--- config.mk ---
export PLATFORM = ihp-sg13g2
export DESIGN_NAME = reg_bank_flat
export DESIGN_NICKNAME = d
export VERILOG_FILES = /design/src/rtl/regbank_pkg.sv /design/src/rtl/reg_bank_if.sv /design/src/rtl/regbank_cell.sv /design/src/rtl/reg_bank.sv /design/src/flat_wrapper.sv
export SDC_FILE = /design/constraint.sdc
export NUM_CORES = 1
export LEC_CHECK = 0
export BUFFER_PORTS_ARGS = -buffer_cell sg13g2_buf_2
export CAP_MARGIN = 20
export CORE_ASPECT_RATIO = 0.5
export CORE_UTILIZATION = 60
export DETAILED_ROUTE_END_ITERATION = 16
export PLACE_DENSITY = 0.81
export RECOVER_POWER = 25
export SYNTH_ARGS = -nofsm -noshare
export SYNTH_HDL_FRONTEND = slang
export SYNTH_HIERARCHICAL = 1
export SYNTH_SLANG_ARGS = --single-unit
--- constraint.sdc ---
create_clock -name clock -period 1.24 [get_ports clock]
set_input_delay 0.062 -clock clock [delete_from_list [all_inputs] [get_ports clock]]
set_output_delay 0.062 -clock clock [all_outputs]
set_load 0.01 [all_outputs]
--- src/rtl/regbank_pkg.sv ---
// Shared constants and parameter checks for the reg_bank register section.
package regbank_pkg;

    // Default C-bus / B-bus codes of register 0 in the processor register map
    localparam int DEF_CBASE = 6;
    localparam int DEF_BBASE = 4;
    localparam int MAX_REGS  = 16;

    // True when codes base..base+n-1 all fit in a w-bit select field
    function automatic bit code_range_ok(input int base, input int n, input int w);
        return (base >= 0) && (n >= 1) && (n <= MAX_REGS) && (base + n <= (1 << w));
    endfunction

endpackage

--- src/rtl/reg_bank_if.sv ---
// C-bus / B-bus / increment signal bundle for reg_bank.
interface reg_bank_if #(
    parameter int WIDTH    = 32,
    parameter int NUM_REGS = 4,
    parameter int CSEL_W   = 4,
    parameter int BSEL_W   = 3
);
    logic [WIDTH-1:0]    cbus_out;
    logic [CSEL_W-1:0]   cbus_en;
    logic [BSEL_W-1:0]   bbus_en;
    logic [NUM_REGS-1:0] inc_en;
    logic [WIDTH-1:0]    bbus_in;
    logic                bbus_hit;
    logic [NUM_REGS-1:0] wrap;

    modport master (
        output cbus_out, cbus_en, bbus_en, inc_en,
        input  bbus_in, bbus_hit, wrap
    );

    modport slave (
        input  cbus_out, cbus_en, bbus_en, inc_en,
        output bbus_in, bbus_hit, wrap
    );
endinterface

--- src/rtl/regbank_cell.sv ---
// One datapath register with C-bus load, increment strobe and sticky wrap flag.
// State changes on the falling clock edge so the C-bus result can settle first.
module regbank_cell #(
    parameter int              WIDTH    = 32,
    parameter logic [WIDTH-1:0] INC_STEP = 1
) (
    input  logic             clock,
    input  logic             reset,
    input  logic             wr,
    input  logic             inc,
    input  logic [WIDTH-1:0] din,
    output logic [WIDTH-1:0] q,
    output logic             wrap
);
    logic [WIDTH:0] sum;

    assign sum = {1'b0, q} + {1'b0, INC_STEP};

    // A write beats a same-cycle increment and also clears the wrap flag
    always_ff @(negedge clock or posedge reset) begin
        if (reset) begin
            q    <= '0;
            wrap <= 1'b0;
        end else if (wr) begin
            q    <= din;
            wrap <= 1'b0;
        end else if (inc) begin
            q <= sum[WIDTH-1:0];
            if (sum[WIDTH]) wrap <= 1'b1;
        end
    end
endmodule

--- src/rtl/reg_bank.sv ---
// Bank of NUM_REGS datapath registers with C-bus write decode and B-bus read mux.
// Define REGBANK_BBUS_REG_EN to register the B-bus outputs on the rising edge.
module reg_bank
    import regbank_pkg::*;
#(
    parameter int               WIDTH    = 32,
    parameter int               NUM_REGS = 4,
    parameter int               CSEL_W   = 4,
    parameter int               BSEL_W   = 3,
    parameter int               CBASE    = DEF_CBASE,
    parameter int               BBASE    = DEF_BBASE,
    parameter logic [WIDTH-1:0] INC_STEP = 1
) (
    input  logic      clock,
    input  logic      reset,
    reg_bank_if.slave bus
);
    logic [NUM_REGS-1:0][WIDTH-1:0] q;
    logic [NUM_REGS-1:0]            wr;
    logic [NUM_REGS-1:0]            wrap_q;
    logic [WIDTH-1:0]               rd_data;
    logic                           rd_hit;

    if (!code_range_ok(CBASE, NUM_REGS, CSEL_W)) begin : g_bad_cbase
        $error("reg_bank: CBASE+NUM_REGS exceeds the cbus_en code space");
    end
    if (!code_range_ok(BBASE, NUM_REGS, BSEL_W)) begin : g_bad_bbase
        $error("reg_bank: BBASE+NUM_REGS exceeds the bbus_en code space");
    end

    for (genvar i = 0; i < NUM_REGS; i++) begin : g_cell
        assign wr[i] = (bus.cbus_en == CSEL_W'(CBASE + i));

        regbank_cell #(
            .WIDTH   (WIDTH),
            .INC_STEP(INC_STEP)
        ) u_cell (
            .clock(clock),
            .reset(reset),
            .wr   (wr[i]),
            .inc  (bus.inc_en[i]),
            .din  (bus.cbus_out),
            .q    (q[i]),
            .wrap (wrap_q[i])
        );
    end

    assign bus.wrap = wrap_q;

    // Unselected codes yield zero so the B-bus can be wired-OR with other sources
    always_comb begin
        rd_hit  = 1'b0;
        rd_data = '0;
        for (int i = 0; i < NUM_REGS; i++) begin
            if (!reset && bus.bbus_en == BSEL_W'(BBASE + i)) begin
                rd_hit  = 1'b1;
                rd_data = q[i];
            end
        end
    end

`ifdef REGBANK_BBUS_REG_EN
    always_ff @(posedge clock or posedge reset) begin
        if (reset) begin
            bus.bbus_in  <= '0;
            bus.bbus_hit <= 1'b0;
        end else begin
            bus.bbus_in  <= rd_data;
            bus.bbus_hit <= rd_hit;
        end
    end
`else
    assign bus.bbus_in  = rd_data;
    assign bus.bbus_hit = rd_hit;
`endif

endmodule

--- src/flat_wrapper.sv ---
// flat-port wrapper written by rule: the top's interface ports become plain ports
module reg_bank_flat import regbank_pkg::*;
#(
    parameter int               WIDTH    = 32,
    parameter int               NUM_REGS = 4,
    parameter int               CSEL_W   = 4,
    parameter int               BSEL_W   = 3,
    parameter int               CBASE    = DEF_CBASE,
    parameter int               BBASE    = DEF_BBASE,
    parameter logic [WIDTH-1:0] INC_STEP = 1
)
  (clock, reset, bus_cbus_out, bus_cbus_en, bus_bbus_en, bus_inc_en, bus_bbus_in, bus_bbus_hit, bus_wrap);
  reg_bank_if #(.WIDTH(WIDTH), .NUM_REGS(NUM_REGS), .CSEL_W(CSEL_W), .BSEL_W(BSEL_W)) bus_i ();
  input  logic clock;
  input  logic reset;
  input wire logic [$bits(bus_i.cbus_out)-1:0] bus_cbus_out;
  input wire logic [$bits(bus_i.cbus_en)-1:0] bus_cbus_en;
  input wire logic [$bits(bus_i.bbus_en)-1:0] bus_bbus_en;
  input wire logic [$bits(bus_i.inc_en)-1:0] bus_inc_en;
  output wire logic [$bits(bus_i.bbus_in)-1:0] bus_bbus_in;
  output wire logic [$bits(bus_i.bbus_hit)-1:0] bus_bbus_hit;
  output wire logic [$bits(bus_i.wrap)-1:0] bus_wrap;
  assign bus_i.cbus_out = bus_cbus_out;
  assign bus_i.cbus_en = bus_cbus_en;
  assign bus_i.bbus_en = bus_bbus_en;
  assign bus_i.inc_en = bus_inc_en;
  assign bus_bbus_in = bus_i.bbus_in;
  assign bus_bbus_hit = bus_i.bbus_hit;
  assign bus_wrap = bus_i.wrap;
  reg_bank #(.WIDTH(WIDTH), .NUM_REGS(NUM_REGS), .CSEL_W(CSEL_W), .BSEL_W(BSEL_W), .CBASE(CBASE), .BBASE(BBASE), .INC_STEP(INC_STEP)) u_core (.clock(clock), .reset(reset), .bus(bus_i));
endmodule
**Word-level counts from Yosys, hierarchy flattened**

Index checks and enable logic that the tools add are counted.

- Flip-flop bits (word level): 132
- Input port bits: 45
- Output and inout bits: 37
- Word-level logic and storage cells: 65

- Add/subtract/negate cells: 4
- Eq/ne operators: 8
- Mux-type cells: 28
- Reductions and logical operators: 17

Operators with widths:

| cell | count |
|---|---|
| two-way mux 32 bit | 12 |
| adder 32 x 1 -> 33 bit, second input constant | 4 |
| two-way mux 1 bit | 16 |
| nonzero test 2 bit | 8 |
| == test 3 bit, second input constant | 4 |
| == test 4 x 3 -> 1 bit, second input constant | 2 |
| == test 4 bit, second input constant | 2 |
| AND reduction 2 bit | 4 |
| logical AND 1 bit | 4 |
| logical NOT 1 bit | 1 |

**Depth between registers and ports, before layout**

Gate-level depths: netlist of the first run.

- Depth in word-level cells: 6
- Gate-level depth with buffers: 8
- Gate-level depth less buffers: 6

**Modules after synthesis**

The synthesis of the first run kept the hierarchy.

Modules (own cells, without submodules):

| module | instances | cells an instance | area an instance (µm²) | seq. area each (µm²) |
|---|---|---|---|---|
| regbank_cell | 4 | 261 | 3815.4 | 1616.6 |
| reg_bank | 1 | 84 | 1894.2 | 0.0 |

==> impl_metrics.ini, run 1 <==
[worst_setup_path]
worstSetupPathDepth = 3
path_class = reg -> out
crit_buf_inv = 1
reg2reg_slack_ps = -560
crit_slowest_cell = dfrbpq_2
crit_required_ps = 1180
crit_fanout = 3
r2r_start = u_core/g_cell[0].u_cell/q[23]
path_delay_family = flip-flops
rr_worst_depth = 7
cpPeakStageDelay_ps = 230
r2r-end = u_core/g_cell[0].u_cell/q[31]
critPathCapture = bus_bbus_in[8]
path_cells = mux4_1 -> and2_1 -> buf_2
cp-startpoint = u_core/g_cell[1].u_cell/q[8]
setup.worst_path.start_class = register
endpoint_kind = output port
arrival_ps = 1850

[global_route]
grt_pass1_vias = 13769
grtUsageTotal_pct = 22.9
grt_max_degree = 17
grt_antenna_before_repair = 0
grt_pass1_wl_um = 109000
grt.overflow.total = 0

[timing]
tightest_slew_ps = 509
rsz0062_at_grt = true
fin_skew_ps = 74.3
drv_fanout = 1
setup_violations = 207
fin_hold_ws_ps = 419
maxSlewHeadroom_pct = 79.7
setup_slack_ps = -673
maxSlewViolCount = 0
hold_viol = 0

[floorplanning]
core_area_mm2 = 0.0280
start_util_pct = 61.4
fp.dieW_um = 274
fp-row-count = 31
die_area_mm2 = 0.0424
tap_cells = 0
die_y_um = 155
io_pins = 82

[final_layout]
drive_gt1_share_pct = 31.9
area_delta_synth_final_pct = 56.7
final_cells = 1850
layout.nets = 1893
design_area_mm2 = 0.0269
diodes = 0

[power]
totalPowerFinal_w = 0.0209
vdd_drop_max_v = 0.0336
p_sw_w = 0.00776
p_leak_nw = 452
p_seq_share_pct = 35.0
switching_share_pct = 37.1
internal_power_w = 0.0132
power.density_mw_per_mm2 = 778
combinationalPowerShare_pct = 26.4
power_frac_clock_pct = 38.6

[placed_design]
post_dp_cell_area_mm2 = 0.0212
dpl_worst_slack_ps = -571
io_buffers = 81
hpwl_um = 37300
place.gp.congestion = 0.564
dp.cells = 1524

[detailed_routing]
drc = 0
wire_per_inst_um = 56.3
drtIter0Drc = 4624
vias_per_cell = 9.70
vias = 17953
dr_wl_metal3_um = 34100
drt-metal2-wl_um = 30700
wl_metal4_um = 31000
postRouteAntennaNets = 0
routed_wl_um = 104000
detail_route.first_pass.iterations = 12

[cts]
cts_sinks = 132
cts_hold_buf = 0
clkSlewWorstSetupHoldPaths_ps = 70
tritoncts.num_buffers = 49
cts_max_level = 5
clk_latency_ps = 470
cts_tree = built
cts-root-buf = buf_8
cts_buffer_depth = 3

[synth]
ys.flop_type = dfrbpq_1
synth_top_cell_area_share_pct = 37.7
synth_most_common_cell = nand2_1
syn-instance-count = 1128
synth.area.top_cells = dfrbpq_1 (38%), mux4_1 (7.1%), nand3_1 (6.6%)
yosysWarnings = 8
netlist_area_mm2 = 0.0172
synth_top_area_cell = dfrbpq_1
yosys.cell_types.count = 30
syn-num-nets = 1173
seq_area_frac_synth_pct = 37.7
ys_seq_elements = 132
postSynthAreaPerCell_um2 = 15.2
synthTopCellsByCount = nand2_1 (136), dfrbpq_1 (132), nand3_1 (124)

[run_status]
outcome = finished, violations left
violations = max-fanout violations, negative setup slack

[hold_path]
hold_path.class = reg -> reg
holdPathStages = 3

[flow_run]
cap_violations = 0
-- layer usage --
metal	vias up	track usage (%)	share of wire (%)
Metal3	3391	28.9	33
Metal1	5712	-	-
Metal5	-	0.490	8.0
Metal2	7500	54.0	29
Metal4	1350	12.8	30
-- repair_timing --
action                     4_1_cts  5_1_grt
pin swaps                      101      111
setup buffers                   62      106
cloned                           0        0
resized for setup              206      212
setup endpoints to repair      155      161
-- flip-flops by register name, indices dropped and copies added, names as in the netlist --
| name | count |
|---|---|
| u_core/g_cell.u_cell/q | 128 |
| u_core/g_cell.u_cell/wrap | 4 |
-- final cells by class --
cell class                 instances  area [um2]
clock buffer                      49        1500
clock inverter                   136         740
fill                             348        1060
inverter                          50         337
multi-input combinational        866        9860
sequential                       132        6660
timing repair buffer             617        7790
-- per-stage QoR --
stage / utilization (%) / TNS, ps
after global placement: 75.9 / -49620
after floorplan: - / -29630
after CTS: 89.2 / -17260
after detailed placement: 75.9 / -55640
final: 96.2 / -52560
after global routing: 96.2 / -48450
-- layout by cell type, fill, tap and decap left out, types with 12 or more instances in the layout --
cell / count
a22oi_1: 28
nor2_1: 34
nand2_1: 100
buf_8: 131
mux4_1: 32
dfrbpq_2: 109
nand4_1: 56
buf_4: 38
and4_1: 14
nor3_1: 39
inv_1: 180
nand3_1: 124
buf_16: 45
nor2b_1: 49
or4_1: 44
nand3b_1: 21
nor4_2: 23
xnor2_1: 12
buf_2: 182
dfrbpq_1: 23
nand2_2: 36
buf_1: 270
a21oi_1: 16
o21ai_1: 120
and2_1: 35
xor2_1: 28
-- worst min path at each step --
stage                                      start                            to  slack, ps
floorplan           u_core/g_cell[0].u_cell/wrap  u_core/g_cell[0].u_cell/wrap        290
CTS                 u_core/g_cell[2].u_cell/wrap  u_core/g_cell[2].u_cell/wrap        320
global route        u_core/g_cell[3].u_cell/wrap  u_core/g_cell[3].u_cell/wrap        410
finish              u_core/g_cell[3].u_cell/wrap  u_core/g_cell[3].u_cell/wrap        420
detailed placement  u_core/g_cell[1].u_cell/wrap  u_core/g_cell[1].u_cell/wrap        320
global placement    u_core/g_cell[1].u_cell/wrap  u_core/g_cell[1].u_cell/wrap        290
-- power by group through the flow --
stage / clock network, W / registers, W / logic [W]
2_1_floorplan: 0.000467 / 0.00712 / 0.00173
3_3_place_gp: 0.000467 / 0.00701 / 0.00309
3_5_place_dp: 0.000467 / 0.00703 / 0.00327
4_1_cts: 0.00662 / 0.00709 / 0.00386
5_1_grt: 0.00806 / 0.00730 / 0.00547
6_report: 0.00808 / 0.00733 / 0.00552
-- worst register-to-register path: stages (launching register included) --
cell	delay (ps)
dfrbpq_1	240
buf_1	170
nand3_1	210
nor4_1	310
buf_2	180
buf_1	140
nand4_1	300
nand3b_1	120
-- logic make-up after synthesis --
logic type,share of synthesized area [%]
xor+xnor,3.38
buf+inv,6.90
flops,37.7
simple gates,34.5
compound gates,9.60
mux,7.95
(Power assumes the default switching activity.)
==> run 2: changes to the inputs <==
CTS_BUF_LIST = sg13g2_buf_8   (was unset)
==> run 2 against run 1 <==
The run still ends with max-fanout violations, negative setup slack unresolved; non-clock buffer count is 3 lower; critical path type is now in -> reg; clock-buffer cell count stayed put; sequential cell count stayed put; worst setup slack better by 77 ps; register-to-register slack hardly changed; hold slack worse by 55 ps; largest cell class unchanged; first-iteration DRC count is 20% lower; clock skew is 16 ps lower; sequential share of layout area is 0.20 points lower; global-route usage is 0.37 points lower.
==> impl_metrics.ini, run 2 (synthesized netlist as in run 1, its figures left out) <==
[detailed_routing]
dr_wl_metal3_um = 34500
wl_metal4_um = 27400
detail_route.first_pass.iterations = 8
wire_per_inst_um = 52.5
drt-metal2-wl_um = 29800
vias = 16889
drc = 0
drtIter0Drc = 3677
postRouteAntennaNets = 0
routed_wl_um = 96900
vias_per_cell = 9.14

[timing]
maxSlewHeadroom_pct = 84.5
drv_fanout = 1
setup_slack_ps = -596
fin_skew_ps = 58.6
maxSlewViolCount = 0
rsz0062_at_grt = true
setup_violations = 204
tightest_slew_ps = 388
hold_viol = 0

[final_layout]
area_delta_synth_final_pct = 57.9
fin_util_pct = 96.9
layout.nets = 1890
largest_reg_flops = 128
design_area_mm2 = 0.0271
final_common_cell = buf_1
largestRegisters = u_core/g_cell.u_cell/q x128, u_core/g_cell.u_cell/wrap x4
drive_gt1_share_pct = 32.3
regMostFlops = u_core/g_cell.u_cell/q
mostFrequentLayoutCells = buf_1 (284), inv_1 (181), buf_2 (158), buf_8 (146), nand3_1 (124)
diodes = 0

[worst_setup_path]
cpPeakStageDelay_ps = 370
arrival_ps = 1390
crit_buf_inv = 4
path_cells = buf_16 -> nand4_1 -> buf_4 -> buf_8 -> buf_8 -> nor4_2 -> nand4_1 -> a21oi_1
setup.worst_path.start_class = primary input
crit_fanout = 2
crit_required_ps = 790
path_delay_family = simple AND/OR/NAND/NOR gates
endpoint_kind = register
crit_slowest_cell = nand4_1
path_class = in -> reg

[run_status]
outcome = finished, violations left
violations = max-fanout violations, negative setup slack

[cts]
clkSlewWorstSetupHoldPaths_ps = 40
tritoncts.num_buffers = 49
clk_latency_ps = 400
cts_sinks = 132
cts_tree = built
cts_buffer_depth = 3
cts_max_level = 5
cts-root-buf = buf_8
cts_hold_buf = 0

[global_route]
use_metal3_pct = 28.7
grtUsageTotal_pct = 22.5
grt_antenna_before_repair = 0
grt_pass1_vias = 13548
grt-busiest-layer = Metal2
grt_max_degree = 17
grt.overflow.total = 0
grt_use_metal2_pct = 53.1
grt_use_metal4_pct = 12.8
grt_pass1_wl_um = 108000

[power]
vdd_drop_max_v = 0.0191
totalPowerFinal_w = 0.0191
p_leak_nw = 465
power.density_mw_per_mm2 = 706

[placed_design]
post_dp_cell_area_mm2 = 0.0212
dpl_worst_slack_ps = -571
place.gp.congestion = 0.564
io_buffers = 81
hpwl_um = 37300

[floorplanning]
io_pins = 82
tap_cells = 0
die_y_um = 155
core_area_mm2 = 0.0280
die_area_mm2 = 0.0424
fp-row-count = 31
start_util_pct = 61.4
fp.dieW_um = 274

[hold_path]
hold_path.class = reg -> reg

[flow_run]
cap_violations = 0
==> run 2: area by class of cell <==
cell class	count	area (um2)
clock buffers	49	1160
fillers	238	860
inverters	50	337
repair buffers	614	8200
flip-flops and latches	132	6660
clock inverters	136	740
multi-input cells	866	10000
==> run 2: through the flow <==
stage / hold WS [ps] / TNS (ps) / std cells
after floorplan: 295 / -29630 / 1128
after global placement: 288 / -49620 / 1523
after detailed placement: 317 / -55640 / 1524
after CTS: 313 / -18870 / 1758
after global routing: 376 / -55950 / 1847
final: 364 / -55180 / 1847
==> run 2: path summary, 6_finish.rpt <==
check	slack (ps)	startpoint	cells after the start	endpoint
max	-600	bus_inc_en[0]	8	u_core/g_cell[0].u_cell/wrap
min	360	u_core/g_cell[2].u_cell/wrap	2	u_core/g_cell[2].u_cell/wrap
max reg2reg	-570	u_core/g_cell[0].u_cell/q[12]	6	u_core/g_cell[0].u_cell/wrap
min reg2reg	360	u_core/g_cell[2].u_cell/wrap	2	u_core/g_cell[2].u_cell/wrap
max in group asynchronous	-50	reset	4	u_core/g_cell[3].u_cell/q[29]
min in group asynchronous	900	reset	3	u_core/g_cell[3].u_cell/q[9]
==> run 2: tightest hold or removal path, delay by kind of cell (launching register included) <==
family                 cells  cell delay [ps]
AOI/OAI and AO/OA          1               90
DFF                        1              200
buffers and inverters      1               30
==> run 2: where the power goes <==
part	switching, W	internal, W	total (W)
clock network	0.00339	0.00327	0.00666
registers	0.000542	0.00671	0.00725
logic	0.00314	0.00206	0.00520
total	0.00708	0.0120	0.0191
==> run 2: what timing repair did <==
item | CTS | global route
setup buffers | 53 | 106
endpoints found under the setup margin | 160 | 159
pin swaps | 100 | 112
resized for setup | 226 | 213
==> run 2: layer usage <==
metal	up-vias	part of all wire, %
Metal2	7285	31
Metal1	5716	-
Metal3	3130	36
Metal4	758	28
Metal5	-	5.4
==> run 3: changes to the inputs <==
SETUP_SLACK_MARGIN = 0.15   (was unset)
==> run 3 against run 2 <==
The flow still finishes with violations (max-fanout violations, negative setup slack); wire length decreased by 3.5%; clock skew increased by 4.7 ps; non-clock buffer count decreased by 16; clock-buffer cell count unchanged; critical path type is now reg -> reg.
==> impl_metrics.ini, run 3 (synthesized netlist as in run 1, its figures left out) <==
[detailed_routing]
wire_per_inst_um = 51.1
routed_wl_um = 93600
postRouteAntennaNets = 0
drtIter0Drc = 3728
wl_metal4_um = 26500
vias_per_cell = 9.05
drc = 0
vias = 16573
drt-metal2-wl_um = 30000
detail_route.first_pass.iterations = 9
dr_wl_metal3_um = 31900

[cts]
cts_hold_buf = 0
tritoncts.num_buffers = 49
clk_latency_ps = 400
clkSlewWorstSetupHoldPaths_ps = 80
cts_tree = built
cts_max_level = 5
cts_sinks = 132
cts_buffer_depth = 3
cts-root-buf = buf_8

[placed_design]
dp.cells = 1509
place.gp.congestion = 0.546
hpwl_um = 38000
post_dp_cell_area_mm2 = 0.0212
io_buffers = 81

[worst_setup_path]
crit_required_ps = 2070
setup.worst_path.start_class = register
arrival_ps = 2590
path_class = reg -> reg
crit_fanout = 8
endpoint_kind = register

[floorplanning]
tap_cells = 0
fp.dieW_um = 274
core_area_mm2 = 0.0280
fp-row-count = 31
io_pins = 82
die_area_mm2 = 0.0424
start_util_pct = 61.4
die_y_um = 155

[timing]
drv_fanout = 1
setup_slack_ps = -521
fin_hold_ws_ps = 428
fin_skew_ps = 63.4
maxSlewViolCount = 0
min_period_ps = 1760
min_period_over_period_pct = 142
rsz0062_at_grt = true
hold_viol = 0
tightest_slew_ps = 430
max_freq_mhz = 568
maxSlewHeadroom_pct = 82.9
setup_violations = 193

[final_layout]
regArea_mm2 = 0.00668
area_delta_synth_final_pct = 57.1
n_fill_cell = 275
drive_gt1_share_pct = 32.3
diodes = 0
design_area_mm2 = 0.0270
final_common_cell = buf_1
regMostFlops = u_core/g_cell.u_cell/q
final_cells = 1831
layout.nets = 1874
largestRegisters = u_core/g_cell.u_cell/q x128, u_core/g_cell.u_cell/wrap x4
multiInputGateArea_mm2 = 0.00992
largest_reg_flops = 128
fin_util_pct = 96.4
mostFrequentLayoutCells = buf_1 (266), inv_1 (181), buf_2 (167), buf_8 (139), nand3_1 (124)

[power]
power.density_mw_per_mm2 = 709
vdd_drop_max_v = 0.00920
p_leak_nw = 466
totalPowerFinal_w = 0.0191

[global_route]
grt.overflow.total = 0
grtUsageTotal_pct = 22.4
grt_antenna_before_repair = 0
use_metal3_pct = 28.0
grt_use_metal2_pct = 54.5
grt_pass1_vias = 13667
grt_pass1_wl_um = 107000
grt_use_metal4_pct = 11.9
grt_max_degree = 17
grt-busiest-layer = Metal2

[hold_path]
hold_path.class = reg -> reg

[run_status]
violations = max-fanout violations, negative setup slack
outcome = finished, violations left

[flow_run]
cap_violations = 0
[run 3: changes by cell type in the layout (fill, tap and decap cells not counted), moves of 4 or more]
cell,delta
nor2b_2,-8
dfrbpq_2,+12
buf_8,-7
buf_4,-4
nor2b_1,+8
buf_2,+9
buf_1,-18
buf_16,+4
dfrbpq_1,-12
[run 3: path summary, 6_finish.rpt]
| kind | endpoint | cells past startpoint | slack [ps] | start |
|---|---|---|---|---|
| max | u_core/g_cell[3].u_cell/q[24] | 8 | -520 | u_core/g_cell[3].u_cell/q[11] |
| min | u_core/g_cell[0].u_cell/wrap | 3 | 430 | u_core/g_cell[0].u_cell/wrap |
| max reg2reg | u_core/g_cell[3].u_cell/q[24] | 8 | -520 | u_core/g_cell[3].u_cell/q[11] |
| min reg2reg | u_core/g_cell[0].u_cell/wrap | 3 | 430 | u_core/g_cell[0].u_cell/wrap |
| max in group asynchronous | u_core/g_cell[3].u_cell/q[14] | 3 | -80 | reset |
| min in group asynchronous | u_core/g_cell[1].u_cell/q[6] | 2 | 980 | reset |
[run 3: power by group]
| part | switching [W] | internal, W |
|---|---|---|
| logic | 0.00300 | 0.00212 |
| clock network | 0.00340 | 0.00327 |
| registers | 0.000584 | 0.00673 |
[run 3: critical path, stage by stage, from the launching register on]
cell      delay (ps)
dfrbpq_2         220
buf_2             90
nand4_1          230
buf_4            160
or4_1            300
buf_8            120
buf_16            80
o21ai_1          120
nand3_1          240
[run 3: timing repair]
action	CTS	global route
setup endpoints to repair	168	168
resized for setup	209	130
hold endpoints to repair	0	0
setup buffers	80	61
pin swaps	111	110
[run 3: metal layers]
metal   vias to the layer above  part of all wire, %
Metal1                     5675                    -
Metal2                     7067                   32
Metal3                     3052                   34
Metal4                      779                   28
Metal5                        -                  5.5
[run 3: metrics by stage]
step                setup WS (ps)  TNS [ps]
floorplan                    -306    -29560
global placement             -463    -51110
detailed placement           -535    -56640
CTS                          -387    -20010
global route                 -535    -47020
finish                       -521    -49090
[run 3: cell type report]
type / instances / share of cell area, %
multi-input cells: 866 / 36.8
repair buffers: 598 / 30.1
flip-flops and latches: 132 / 24.8
clock buffers: 49 / 4.29
clock inverters: 136 / 2.75
inverters: 50 / 1.28
